===== src/rtl/imem_loader_pkg.sv =====
// Shared definitions for the boot-time instruction memory loader.
// Widths are shared with the fetch stage and the memory model.
package imem_loader_pkg;

  localparam int unsigned ADDR_W  = 16;
  localparam int unsigned WORD_W  = 32;
  localparam int unsigned BYTE_W  = 8;
  localparam int unsigned HDR_LEN = 4;

  typedef enum logic [2:0] {
    ST_IDLE  = 3'd0,
    ST_HDR   = 3'd1,
    ST_DATA  = 3'd2,
    ST_WRITE = 3'd3,
    ST_DONE  = 3'd4
  } state_t;

endpackage


===== src/rtl/imem_loader_if.sv =====
// Byte-stream handshake plus instruction memory write port of the loader.
interface imem_loader_if;
  import imem_loader_pkg::*;

  logic              byte_valid_i;
  logic [BYTE_W-1:0] byte_i;
  logic              byte_ready_o;
  logic              mem_we_o;
  logic [ADDR_W-1:0] mem_addr_o;
  logic [WORD_W-1:0] mem_data_o;

  modport slave (
    input  byte_valid_i, byte_i,
    output byte_ready_o, mem_we_o, mem_addr_o, mem_data_o
  );

  modport master (
    output byte_valid_i, byte_i,
    input  byte_ready_o, mem_we_o, mem_addr_o, mem_data_o
  );
endinterface


===== src/rtl/imem_loader_byte_packer.sv =====
// Assembles four stream bytes into a big-endian word; shared by header and data phases.
module imem_loader_byte_packer
  import imem_loader_pkg::*;
(
  input  logic              clk,
  input  logic              rst,
  input  logic              clr,
  input  logic              push,
  input  logic [BYTE_W-1:0] byte_in,
  output logic [WORD_W-1:0] word,
  output logic              full
);

  localparam int unsigned CNT_W = $clog2(HDR_LEN);

  logic [CNT_W-1:0]         cnt_q;
  logic [WORD_W-BYTE_W-1:0] sr_q;

  always_ff @(posedge clk or posedge rst) begin
    if (rst) begin
      cnt_q <= '0;
      sr_q  <= '0;
    end else if (clr) begin
      cnt_q <= '0;
    end else if (push) begin
      cnt_q <= cnt_q + 1'b1;
      sr_q  <= {sr_q[WORD_W-2*BYTE_W-1:0], byte_in};
    end
  end

  // The 4th byte completes the word combinationally so the owner captures it on that edge.
  assign full = push && (cnt_q == CNT_W'(HDR_LEN - 1));
  assign word = {sr_q, byte_in};

endmodule


===== src/rtl/imem_loader.sv =====
// Boot loader: parses an address/count header, then writes big-endian words to
// the instruction memory while holding the processor in reset.
module imem_loader
  import imem_loader_pkg::*;
(
  input  logic               clk,
  input  logic               rst,
  input  logic               start_i,
  imem_loader_if.slave       bus,
  output logic               busy_o,
  output logic               done_o,
  output logic               cpu_hold_o
);

  state_t            state_q, state_d;
  logic [ADDR_W-1:0] addr_q;
  logic [15:0]       count_q;
  logic [ADDR_W-1:0] wr_addr_q;
  logic [WORD_W-1:0] wr_data_q;

  logic              ready;
  logic              we;
  logic              pk_clr;
  logic              pk_full;
  logic [WORD_W-1:0] pk_word;

  imem_loader_byte_packer u_packer (
    .clk     (clk),
    .rst     (rst),
    .clr     (pk_clr),
    .push    (bus.byte_valid_i && ready),
    .byte_in (bus.byte_i),
    .word    (pk_word),
    .full    (pk_full)
  );

  always_ff @(posedge clk or posedge rst) begin
    if (rst) state_q <= ST_IDLE;
    else     state_q <= state_d;
  end

  always_comb begin
    state_d    = state_q;
    ready      = 1'b0;
    we         = 1'b0;
    pk_clr     = 1'b0;
    busy_o     = 1'b0;
    done_o     = 1'b0;
    cpu_hold_o = 1'b1;
    case (state_q)
      ST_IDLE: begin
        if (start_i) begin
          state_d = ST_HDR;
          pk_clr  = 1'b1;
        end
      end
      ST_HDR: begin
        ready  = 1'b1;
        busy_o = 1'b1;
        if (pk_full) state_d = (pk_word[15:0] == 16'd0) ? ST_DONE : ST_DATA;
      end
      ST_DATA: begin
        ready  = 1'b1;
        busy_o = 1'b1;
        if (pk_full) state_d = ST_WRITE;
      end
      ST_WRITE: begin
        we      = 1'b1;
        busy_o  = 1'b1;
        state_d = (count_q == 16'd1) ? ST_DONE : ST_DATA;
      end
      ST_DONE: begin
        done_o     = 1'b0 | 1'b1;
        cpu_hold_o = 1'b0;
        if (start_i) begin
          state_d = ST_HDR;
          pk_clr  = 1'b1;
        end
      end
      default: state_d = ST_IDLE;
    endcase
  end

  // Write-port registers only change when entering WRITE, so they hold between words.
  always_ff @(posedge clk or posedge rst) begin
    if (rst) begin
      addr_q    <= '0;
      count_q   <= '0;
      wr_addr_q <= '0;
      wr_data_q <= '0;
    end else begin
      case (state_q)
        ST_HDR: if (pk_full) begin
          addr_q  <= pk_word[31:16];
          count_q <= pk_word[15:0];
        end
        ST_DATA: if (pk_full) begin
          wr_addr_q <= addr_q;
          wr_data_q <= pk_word;
        end
        ST_WRITE: begin
          addr_q  <= addr_q + 1'b1;
          count_q <= count_q - 1'b1;
        end
        default: ;
      endcase
    end
  end

  assign bus.byte_ready_o = ready;
  assign bus.mem_we_o     = we;
  assign bus.mem_addr_o   = wr_addr_q;
  assign bus.mem_data_o   = wr_data_q;

endmodule


===== src/flat_wrapper.sv =====
// flat-port wrapper written by rule: the top's interface ports become plain ports
module imem_loader_flat import imem_loader_pkg::*;
  (clk, rst, start_i, busy_o, done_o, cpu_hold_o, bus_byte_valid_i, bus_byte_i, bus_byte_ready_o, bus_mem_we_o, bus_mem_addr_o, bus_mem_data_o);
  imem_loader_if bus_i ();
  input  logic clk;
  input  logic rst;
  input  logic start_i;
  output logic busy_o;
  output logic done_o;
  output logic cpu_hold_o;
  input wire logic [$bits(bus_i.byte_valid_i)-1:0] bus_byte_valid_i;
  input wire logic [$bits(bus_i.byte_i)-1:0] bus_byte_i;
  output wire logic [$bits(bus_i.byte_ready_o)-1:0] bus_byte_ready_o;
  output wire logic [$bits(bus_i.mem_we_o)-1:0] bus_mem_we_o;
  output wire logic [$bits(bus_i.mem_addr_o)-1:0] bus_mem_addr_o;
  output wire logic [$bits(bus_i.mem_data_o)-1:0] bus_mem_data_o;
  assign bus_i.byte_valid_i = bus_byte_valid_i;
  assign bus_i.byte_i = bus_byte_i;
  assign bus_byte_ready_o = bus_i.byte_ready_o;
  assign bus_mem_we_o = bus_i.mem_we_o;
  assign bus_mem_addr_o = bus_i.mem_addr_o;
  assign bus_mem_data_o = bus_i.mem_data_o;
  imem_loader u_core (.clk(clk), .rst(rst), .start_i(start_i), .bus(bus_i), .busy_o(busy_o), .done_o(done_o), .cpu_hold_o(cpu_hold_o));
endmodule

===== config.mk =====
export PLATFORM = ihp-sg13g2
export DESIGN_NAME = imem_loader_flat
export DESIGN_NICKNAME = d
export VERILOG_FILES = /design/src/rtl/imem_loader_pkg.sv /design/src/rtl/imem_loader_if.sv /design/src/rtl/imem_loader_byte_packer.sv /design/src/rtl/imem_loader.sv /design/src/flat_wrapper.sv
export SDC_FILE = /design/constraint.sdc
export NUM_CORES = 1
export LEC_CHECK = 0
export ABC_AREA = 0
export BUFFER_PORTS_ARGS = -buffer_cell sg13g2_buf_1
export CORE_ASPECT_RATIO = 0.9
export CORE_MARGIN = 18
export CORE_UTILIZATION = 48
export CTS_BUF_LIST = sg13g2_buf_4 sg13g2_buf_8 sg13g2_buf_16
export DETAILED_ROUTE_END_ITERATION = 10
export GPL_ROUTABILITY_DRIVEN = 0
export PLACE_DENSITY = 0.74
export SLEW_MARGIN = 10
export SYNTH_ARGS = -nofsm -noshare
export SYNTH_HDL_FRONTEND = slang
export SYNTH_SLANG_ARGS = --single-unit

===== constraint.sdc =====
create_clock -name clk -period 2.3 [get_ports clk]
set_input_delay 0.345 -clock clk [delete_from_list [all_inputs] [get_ports clk]]
set_output_delay 0.345 -clock clk [all_outputs]
set_load 0.02 [all_outputs]

==> results.yml, run 1 <==
timing:
  maxSlewViolCount: 0
  finalCritPeriodShare_pct: 81.0
  finalCriticalPeriod_ns: 1.86
  fmax_ghz: 0.537
  hold_viol: 0
  drv_fanout: 1
  fin_skew_ns: 0.00597
  tightest_slew_ns: 0.459
  tns_ns: 0
  setup_viol_count_final: 0
  rsz0062_at_grt: "false"
  hold_slack_ns: 0.271
  slew_headroom_pct: 81.7
floorplanning:
  initial_core_util_pct: 49.1
  dieArea_um2: 30300
  nWellTaps: 0
  io_pins: 65
  fp.dieH_um: 167
  fp.dieW_um: 182
  core_area_um2: 18600
  rows: 34
power_and_ir_drop:
  powerDensity_nw_per_um2: 681
  ir_worst_vdd_mv: 11.0
  power_mw: 7.05
  power_leakage_nw: 586
yosys:
  synth_xor_area_share_pct: 0.635
  ys_seq_area_share_pct: 58.4
  netlist_instances: 445
  syn_nets: 457
  synth-main-ff-cell: "dfrbpq_1"
  synth.distinct_cells: 31
  synth_comb_area_leader: "simple AND/OR/NAND/NOR gates"
  yosys_register_bits: 109
  yosys_warnings: 1
  synth-simple-area-share_pct: 14.6
  synthMuxAreaShare_pct: 13.5
  synth_compound_area_share_pct: 7.43
  synth.cell_area_um2: 9150
  avgSynthCellArea_um2: 20.6
clock_network:
  cts.sinks: 109
  clock_latency_ns: 0.30
  clkTransAtPathRegs_ns: 0.03
  cts_tree: "done"
  cts.htree.levels: 4
  ctsResizeCount: 0
  cts_setup_buffers: 0
  numCtsBuffers: 17
  cts.hold.buffers_added: 0
  cts_root_buffer: "buf_8"
  clockBufferDepth: 2
outcome:
  status: "finished, violations left"
  failed_checks: "max-fanout violations"
worst_setup_path:
  path_cells: "nand3b_1 -> inv_1 -> buf_1 -> buf_1"
  cp_slowest_cell: "nand3b_1"
  slowest_delay_ns: 0.34
  path_common_cell: "buf_1"
  cp.required_ns: 1.96
  critPathTopFamily: "buffers and inverters"
  critPathKind: "reg -> out"
  crit_fanout: 8
  end_kind: "primary output"
  cp_num_buf_inv: 3
  start_kind: "flip-flop"
  critical_path_arrival_ns: 1.52
finish:
  diodes: 0
  fillers: 961
  syn2layout_area_growth_pct: 13.0
  fin_nets: 551
  drive_above_1_share_pct: 5.00
placement:
  io_buffers: 64
  dp_hpwl_mm: 12.3
global_routing:
  grt_pass1_vias: 3769
  grt_max_degree: 17
  grt.overflow.total: 0
  grt_pass1_wl_mm: 25.5
  track_usage_pct: 7.25
  antenna_found_initial: 0
flow_run:
  drv_cap: 0
detailed_routing:
  wirelength_mm: 16.1
  wl_per_cell_um: 29.8
  routed_via_density: 6.69
  ant_nets: 0
  dr.first_iter.drc_count: 313
  drcViolationCount: 0
  firstDrtPassIters: 4
  vias: 3610
hold_path:
  hold_class: "in -> reg"
power by group:
part / switching (mW) / internal (mW) / total (mW)
clock network: 0.517 / 1.04 / 1.56
logic: 0.754 / 0.640 / 1.39
registers: 0.458 / 3.63 / 4.09
kinds of logic (layout without fill, tap and decap cells):
kind of cell / count (synthesis) / after routing
compound gates: 66 / 66
xor+xnor: 4 / 4
buf+inv: 58 / 153
flops: 109 / 109
mux: 68 / 68
simple gates: 140 / 140
metrics by stage:
step / cell area (µm²) / worst slack (ns) / cells / util (%)
2_1_floorplan: 9150 / 0.793 / 445 / -
3_3_place_gp: 9570 / 0.690 / 520 / 51.4
3_5_place_dp: 9570 / 0.611 / 520 / 51.4
4_1_cts: 10300 / 0.412 / 540 / 55.5
5_1_grt: 10300 / 0.259 / 540 / 55.5
6_report: 10300 / 0.437 / 540 / 55.5
area by class of cell:
cell class                 instances  area [µm²]  share of cell area (%)
timing repair buffer             107         786                    7.60
clock buffer                      17         749                    7.25
multi-input combinational        278        3310                    32.0
inverter                          26         143                    1.39
clock inverter                     3        16.3                   0.158
sequential                       109        5340                    51.6
sequential cells by signal, summed over array words and instances, names as in the netlist:
name / cells
u_core.state_q: 3
u_core.u_packer.cnt_q: 2
u_core.bus.mem_addr_o: 16
u_core.addr_q: 16
u_core.count_q: 16
u_core.bus.mem_data_o: 32
u_core.u_packer.sr_q: 24
cells in the final DEF (no fill, tap or decap), types with 6 or more instances in the layout:
master,instances
a21oi_1,10
a221oi_1,8
a22oi_1,17
buf_1,102
buf_16,16
dfrbpq_1,109
inv_1,28
mux2_1,68
nand2_1,29
nand3_1,13
nand4_1,6
nor2_1,22
nor3_1,17
nor4_1,14
o21ai_1,29
worst paths after layout:
check	startpoint	endpoint	slack (ns)	cells after the start
setup / recovery	u_core.state_q[0]$_DFFE_PP0P_	bus_mem_we_o	0.44	4
hold / removal	start_i	u_core.u_packer.cnt_q[0]$_DFFE_PP0P_	0.27	2
setup reg to reg	u_core.state_q[0]$_DFFE_PP0P_	u_core.count_q[15]$_DFFE_PP0P_	0.74	5
hold reg to reg	u_core.bus.mem_addr_o[5]$_DFFE_PP0P_	u_core.bus.mem_addr_o[5]$_DFFE_PP0P_	0.31	1
max in group asynchronous	rst	u_core.count_q[9]$_DFFE_PP0P_	1.32	5
min in group asynchronous	rst	u_core.u_packer.sr_q[12]$_DFFE_PP0P_	0.33	2
Yosys cell counts (all sizes together), types with 5 or more instances:
cell      n  share of area [%]
dfrbpq  109                 58
mux2     68                 13
nand4     6               0.71
o21ai    29                2.9
inv      26                1.5
and3      5               0.69
nor2     22                1.7
a221oi    8                1.3
and2      5               0.50
a21oi    10               0.99
a22oi    17                2.0
buf      32                3.9
nor3     19                2.0
nor4     16                2.1
nand3    13                1.3
nand2    29                2.3
or2       5               0.50
per-layer routing:
metal | wire [µm] | GRT usage [%]
Metal5 | 0 | 0
Metal4 | 590 | 0.148
Metal3 | 7160 | 11.3
Metal2 | 8350 | 18.4
worst register-to-register path: stages (launching register included):
cell	delay (ns)
dfrbpq_1	0.28
nand3b_1	0.34
buf_1	0.23
nor4_2	0.35
and2_1	0.17
o21ai_1	0.06
(Power assumes the default switching activity.)
==> run 2, diff against run 1 <==
--- a/config.mk
+++ b/config.mk
@@ -13,7 +13,7 @@
 export CTS_BUF_LIST = sg13g2_buf_4 sg13g2_buf_8 sg13g2_buf_16
 export DETAILED_ROUTE_END_ITERATION = 10
 export GPL_ROUTABILITY_DRIVEN = 0
-export PLACE_DENSITY = 0.74
+export PLACE_DENSITY = 0.71
 export SLEW_MARGIN = 10
 export SYNTH_ARGS = -nofsm -noshare
 export SYNTH_HDL_FRONTEND = slang
==> constraint.sdc (replaced) <==
create_clock -name clk -period 1.8 [get_ports clk]
set_input_delay 0.27 -clock clk [delete_from_list [all_inputs] [get_ports clk]]
set_output_delay 0.27 -clock clk [all_outputs]
set_load 0.02 [all_outputs]
==> results.yml, run 2 (synthesis gave the netlist of run 1 again) <==
outcome:
  status: "finished, violations left"
  failed_checks: "max-fanout violations"
timing:
  fmax_ghz: 0.699
  slew_headroom_pct: 85.4
  maxSlewViolCount: 0
  tns_ns: 0
  tightest_slew_ns: 0.366
  finalCritPeriodShare_pct: 79.4
  hold_viol: 0
  finalCriticalPeriod_ns: 1.43
  setup_viol_count_final: 0
  hold_slack_ns: 0.164
  fin_skew_ns: 0.0203
  rsz0062_at_grt: "false"
  drv_fanout: 1
clock_network:
  clockBufferDepth: 2
  ctsResizeCount: 0
  numCtsBuffers: 17
  cts_setup_buffers: 0
  cts_root_buffer: "buf_8"
  clock_latency_ns: 0.30
  cts.hold.buffers_added: 0
  cts.sinks: 109
  clkTransAtPathRegs_ns: 0.03
  cts_tree: "done"
  cts.htree.levels: 4
power_and_ir_drop:
  power.share.clock_pct: 22.1
  powerDensity_nw_per_um2: 868
  p_switching_mw: 2.23
  switching_share_pct: 24.6
  combPwrFrac_pct: 19.9
  p_int_mw: 6.81
  power_leakage_nw: 582
  ir_worst_vdd_mv: 6.88
  p_seq_share_pct: 58.0
worst_setup_path:
  start_kind: "flip-flop"
  r2r_start: "u_core.u_packer.cnt_q[1]$_DFFE_PP0P_"
  r2r_slack_ns: 0.37
  path_cells: "nand3_1 -> nor3_1 -> buf_1 -> buf_1 -> nor3_1 -> nor3_1"
  crit_fanout: 8
  critPathKind: "reg -> reg"
  cp_num_buf_inv: 2
  rr_endpoint: "u_core.addr_q[3]$_DFFE_PP0P_"
  path_common_cell: "nor3_1"
  slowest_delay_ns: 0.27
  rr_worst_depth: 6
  critPathTopFamily: "simple AND/OR/NAND/NOR gates"
  critical_path_arrival_ns: 1.59
  critPathLaunch: "u_core.u_packer.cnt_q[1]$_DFFE_PP0P_"
  cp_slowest_cell: "nand3_1"
  cp.required_ns: 1.96
  end_kind: "flip-flop"
finish:
  final_common_cell: "dfrbpq_1"
  post-route-util_pct: 55.9
  largest_reg_flops: 32
  syn2layout_area_growth_pct: 13.8
  final_cell_mix: "109 x dfrbpq_1, 108 x buf_1, 68 x mux2_1, 29 x o21ai_1, 29 x nand2_1"
  fin_nets: 560
  drive_above_1_share_pct: 5.46
  diodes: 0
placement:
  io_buffers: 64
  dp_hpwl_mm: 12.6
detailed_routing:
  firstDrtPassIters: 4
  dr.first_iter.drc_count: 302
  routed_via_density: 6.71
  vias: 3683
  ant_nets: 0
  wirelength_mm: 16.2
  drcViolationCount: 0
  wl_per_cell_um: 29.5
global_routing:
  grt_pass1_vias: 3766
  grt.overflow.total: 0
  antenna_found_initial: 0
  grt_pass1_wl_mm: 25.9
  track_usage_pct: 7.45
  grt_max_degree: 17
hold_path:
  worstHoldStart: "start_i"
  hold_class: "in -> reg"
  min_to: "u_core.u_packer.cnt_q[0]$_DFFE_PP0P_"
  min_path_cells: 2
floorplanning:
  fp.dieW_um: 182
  core_area_um2: 18600
  nWellTaps: 0
  io_pins: 65
  dieArea_um2: 30300
  rows: 34
  fp.dieH_um: 167
  initial_core_util_pct: 49.1
flow_run:
  drv_cap: 0
==> run 2: cell types whose count changed in the layout (fill, tap and decap cells not counted), sizes merged <==
| cell | change |
|---|---|
| buf | +9 |
==> run 2: area by class of cell <==
class / instances / area [µm²]
Fill cell: 965 / 8220
Clock inverter: 3 / 16.3
Clock buffer: 17 / 749
Multi-Input combinational cell: 278 / 3310
Sequential cell: 109 / 5340
Inverter: 26 / 143
Timing Repair Buffer: 116 / 856
==> run 2: worst register-to-register path, stage delays in order, from the launching register on <==
cell and delay [ns]:
dfrbpq_1 0.19, nand3_1 0.27, nor3_1 0.23, buf_1 0.20, buf_1 0.19, nor3_1 0.08
nor3_1 0.12
==> run 2: stage by stage <==
stage               area (µm²)  cells  power, mW  setup WS (ns)
floorplan                 9150    445       6.44          0.368
global placement          9650    529       7.02          0.302
detailed placement        9650    529       7.09          0.256
CTS                      10400    549       9.11          0.377
global route             10400    549       9.47          0.217
finish                   10400    549       9.03          0.370
==> run 2: worst max-delay path by stage <==
stage | end | slack, ns | depth (start not counted)
finish | u_core.addr_q[3]$_DFFE_PP0P_ | 0.37 | 6
global route | u_core.count_q[4]$_DFFE_PP0P_ | 0.22 | 6
CTS | bus_mem_we_o | 0.38 | 3
detailed placement | u_core.addr_q[3]$_DFFE_PP0P_ | 0.26 | 7
global placement | u_core.bus.mem_data_o[25]$_DFFE_PP0P_ | 0.30 | 6
floorplan | u_core.addr_q[0]$_DFFE_PP0P_ | 0.37 | 1
==> run 2: power groups by stage <==
stage,clock network (mW),registers (mW),logic (mW)
2_1_floorplan,0,5.25,1.18
3_3_place_gp,0,5.26,1.76
3_5_place_dp,0,5.28,1.81
4_1_cts,2.03,5.26,1.82
5_1_grt,2.13,5.36,1.98
6_report,2.00,5.24,1.79
==> run 2: layer usage <==
layer   track usage [%]  wire length [µm]  share of wire [%]
Metal5                0                 0                  0
Metal4                0               516                3.2
Metal3             11.7              7460                 46
Metal2             18.9              8230                 51
==> run 3, diff against run 2 <==
--- a/config.mk
+++ b/config.mk
@@ -5,7 +5,7 @@
 export SDC_FILE = /design/constraint.sdc
 export NUM_CORES = 1
 export LEC_CHECK = 0
-export ABC_AREA = 0
+export ABC_AREA = 1
 export BUFFER_PORTS_ARGS = -buffer_cell sg13g2_buf_1
 export CORE_ASPECT_RATIO = 0.9
 export CORE_MARGIN = 18
==> constraint.sdc (replaced) <==
create_clock -name clk -period 1.4 [get_ports clk]
set_input_delay 0.21 -clock clk [delete_from_list [all_inputs] [get_ports clk]]
set_output_delay 0.21 -clock clk [all_outputs]
set_load 0.02 [all_outputs]
==> results.yml, run 3 <==
global_routing:
  grt_max_degree: 17
  grt.overflow.total: 0
  track_usage_pct: 7.57
  antenna_found_initial: 0
  grt_pass1_vias: 3943
  grt_pass1_wl_mm: 26.3
finish:
  fin_area_um2: 11300
  fin_nets: 651
  largest_reg_flops: 32
  syn2layout_area_growth_pct: 25.3
  finalNonFillerCells: 652
  diodes: 0
  drive_above_1_share_pct: 15.6
  final_common_cell: "buf_1"
  final_cell_mix: "138 x buf_1, 104 x dfrbpq_1, 69 x inv_1, 53 x mux2_1, 52 x nand2_1"
timing:
  rsz0062_at_grt: "true"
  worst_slack_ns: -0.0160
  drv_fanout: 1
  tns_ns: -0.0160
  hold_viol: 0
  finalCriticalPeriod_ns: 1.42
  fmax_ghz: 0.706
  fin_skew_ns: 0.00443
  maxSlewViolCount: 0
  tightest_slew_ns: 0.285
  slew_headroom_pct: 88.6
  setup_viol_count_final: 1
  finalCritPeriodShare_pct: 101
worst_setup_path:
  slowest_delay_ns: 0.19
  end_kind: "flip-flop"
  critPathLaunch: "u_core.addr_q[0]$_DFFE_PP0P_"
  start_kind: "flip-flop"
  rr_worst_depth: 10
  cp.required_ns: 1.58
  path_cells: "nand2_2 -> nor3_2 -> nand4_1 -> nor3_2 -> nand4_1 -> nor3_2 -> nand2_2 -> nand2_2 -> nand3_1 -> nand2_1"
  r2r_slack_ns: -0.02
  rr_endpoint: "u_core.addr_q[15]$_DFFE_PP0P_"
  crit_fanout: 3
  critical_path_arrival_ns: 1.60
  r2r_start: "u_core.addr_q[0]$_DFFE_PP0P_"
  cp_slowest_cell: "dfrbpq_2"
  crit_end: "u_core.addr_q[15]$_DFFE_PP0P_"
  critPathKind: "reg -> reg"
floorplanning:
  io_pins: 65
  fp.dieW_um: 180
  fp.dieH_um: 166
  nWellTaps: 0
  initial_core_util_pct: 48.7
  dieArea_um2: 29900
  rows: 34
  core_area_um2: 18400
placement:
  dp_hpwl_mm: 12.8
  dpl_cell_area_um2: 9830
  io_buffers: 64
  dp.cells: 592
detailed_routing:
  wl_per_cell_um: 25.9
  drcViolationCount: 0
  dr.first_iter.drc_count: 286
  routed_via_density: 6.10
  firstDrtPassIters: 5
  ant_nets: 0
  wirelength_mm: 16.9
  vias: 3977
yosys:
  synth.cell_area_um2: 8980
  synth_compound_area_share_pct: 8.76
  synth.distinct_cells: 29
  yosys.area.top_type: "dfrbpq_1"
  synth_comb_area_leader: "simple AND/OR/NAND/NOR gates"
  syn_nets: 483
  avgSynthCellArea_um2: 19.1
  synthMuxAreaShare_pct: 10.7
  synth_xor_area_share_pct: 0.323
  netlist.area_leader.share_pct: 59.4
  yosys-top-cells-area: "dfrbpq_1 59%, mux2_1 11%, nand2_1 5.0%"
  ys_seq_area_share_pct: 59.4
  synth.most_common_cell: "dfrbpq_1"
  synth-simple-area-share_pct: 13.9
  yosys_register_bits: 109
  synth-main-ff-cell: "dfrbpq_1"
  yosys-top-cells-count: "109 x dfrbpq_1, 62 x nand2_1, 59 x inv_1, 53 x mux2_1, 40 x o21ai_1"
  yosys_warnings: 1
  netlist_instances: 471
flow_run:
  drv_cap: 0
clock_network:
  numCtsBuffers: 17
  clock_latency_ns: 0.30
  cts_tree: "done"
  cts.sinks: 109
  clkTransAtPathRegs_ns: 0.03
  cts.htree.levels: 4
  clockBufferDepth: 2
  cts_root_buffer: "buf_8"
outcome:
  status: "finished, violations left"
  failed_checks: "max-fanout violations, negative setup slack"
power_and_ir_drop:
  powerDensity_nw_per_um2: 1090
  ir_worst_vdd_mv: 11.3
  power_leakage_nw: 534
hold_path:
  hold_class: "in -> reg"
run 3: critical path, delay by kind of cell, from the launching register on:
family	cells	cell delay (ns)
DFF	1	0.19
and+or+nand+nor	10	1.11
run 3: how the worst min path moves through the flow:
| stage | slack, ns | depth (start not counted) | startpoint | endpoint |
|---|---|---|---|---|
| after floorplan | 0.26 | 2 | u_core.u_packer.cnt_q[0]$_DFFE_PP0P_ | u_core.u_packer.cnt_q[0]$_DFFE_PP0P_ |
| after global placement | 0.28 | 2 | u_core.u_packer.cnt_q[0]$_DFFE_PP0P_ | u_core.u_packer.cnt_q[0]$_DFFE_PP0P_ |
| after detailed placement | 0.29 | 2 | u_core.u_packer.cnt_q[0]$_DFFE_PP0P_ | u_core.u_packer.cnt_q[0]$_DFFE_PP0P_ |
| after CTS | 0.1 | 2 | bus_byte_i[7] | u_core.bus.mem_data_o[7]$_DFFE_PP0P_ |
| after global routing | 0.11 | 2 | bus_byte_i[7] | u_core.bus.mem_data_o[7]$_DFFE_PP0P_ |
| final | 0.12 | 2 | bus_byte_i[4] | u_core.bus.mem_data_o[4]$_DFFE_PP0P_ |
run 3: per-layer routing:
| metal | global-route usage, % | share of wire (%) | wire length (µm) | up-vias |
|---|---|---|---|---|
| Metal5 | 0 | 0.18 | 30 | - |
| Metal4 | 0.358 | 6.0 | 1010 | 2 |
| Metal3 | 11.9 | 43 | 7280 | 154 |
| Metal2 | 18.9 | 51 | 8570 | 1792 |
| Metal1 | - | - | - | 2029 |
run 3: cells by family after synthesis:
group                     count (synthesis)
muxes                                    53
buffers and inverters                    84
and+or+nand+nor                         145
AOI/OAI and AO/OA                        78
DFF                                     109
xor gates and xnor gates                  2
run 3: cell type report:
| type | count | area (µm²) |
|---|---|---|
| sequential | 109 | 5350 |
| multi-input combinational | 278 | 3100 |
| fill | 909 | 7190 |
| inverter | 64 | 374 |
| timing repair buffer | 169 | 1600 |
| clock buffer | 17 | 749 |
| clock inverter | 15 | 81.6 |
run 3: report_power, final:
group | switching (mW) | total (mW) | internal [mW]
clock network | 0.902 | 2.64 | 1.74
logic | 1.73 | 3.02 | 1.29
registers | 0.590 | 6.63 | 6.04
total | 3.22 | 12.3 | 9.07
run 3: repair_timing:
item,in CTS,in global routing
endpoints found under the setup margin,2,86
pin swaps,0,24
setup buffers,0,29
resized for setup,2,67
hold buffers,0,0
cloned,0,0
run 3: per-stage QoR:
stage	power, mW	hold WS (ns)	setup WS (ns)	util (%)
after floorplan	8.39	0.264	-0.180	-
after global placement	9.27	0.283	0.0688	53.3
after detailed placement	9.38	0.291	0.00413	53.3
after CTS	12.1	0.0982	0.000461	57.8
after global routing	12.9	0.112	-0.111	61.0
final	12.3	0.122	-0.0160	61.0
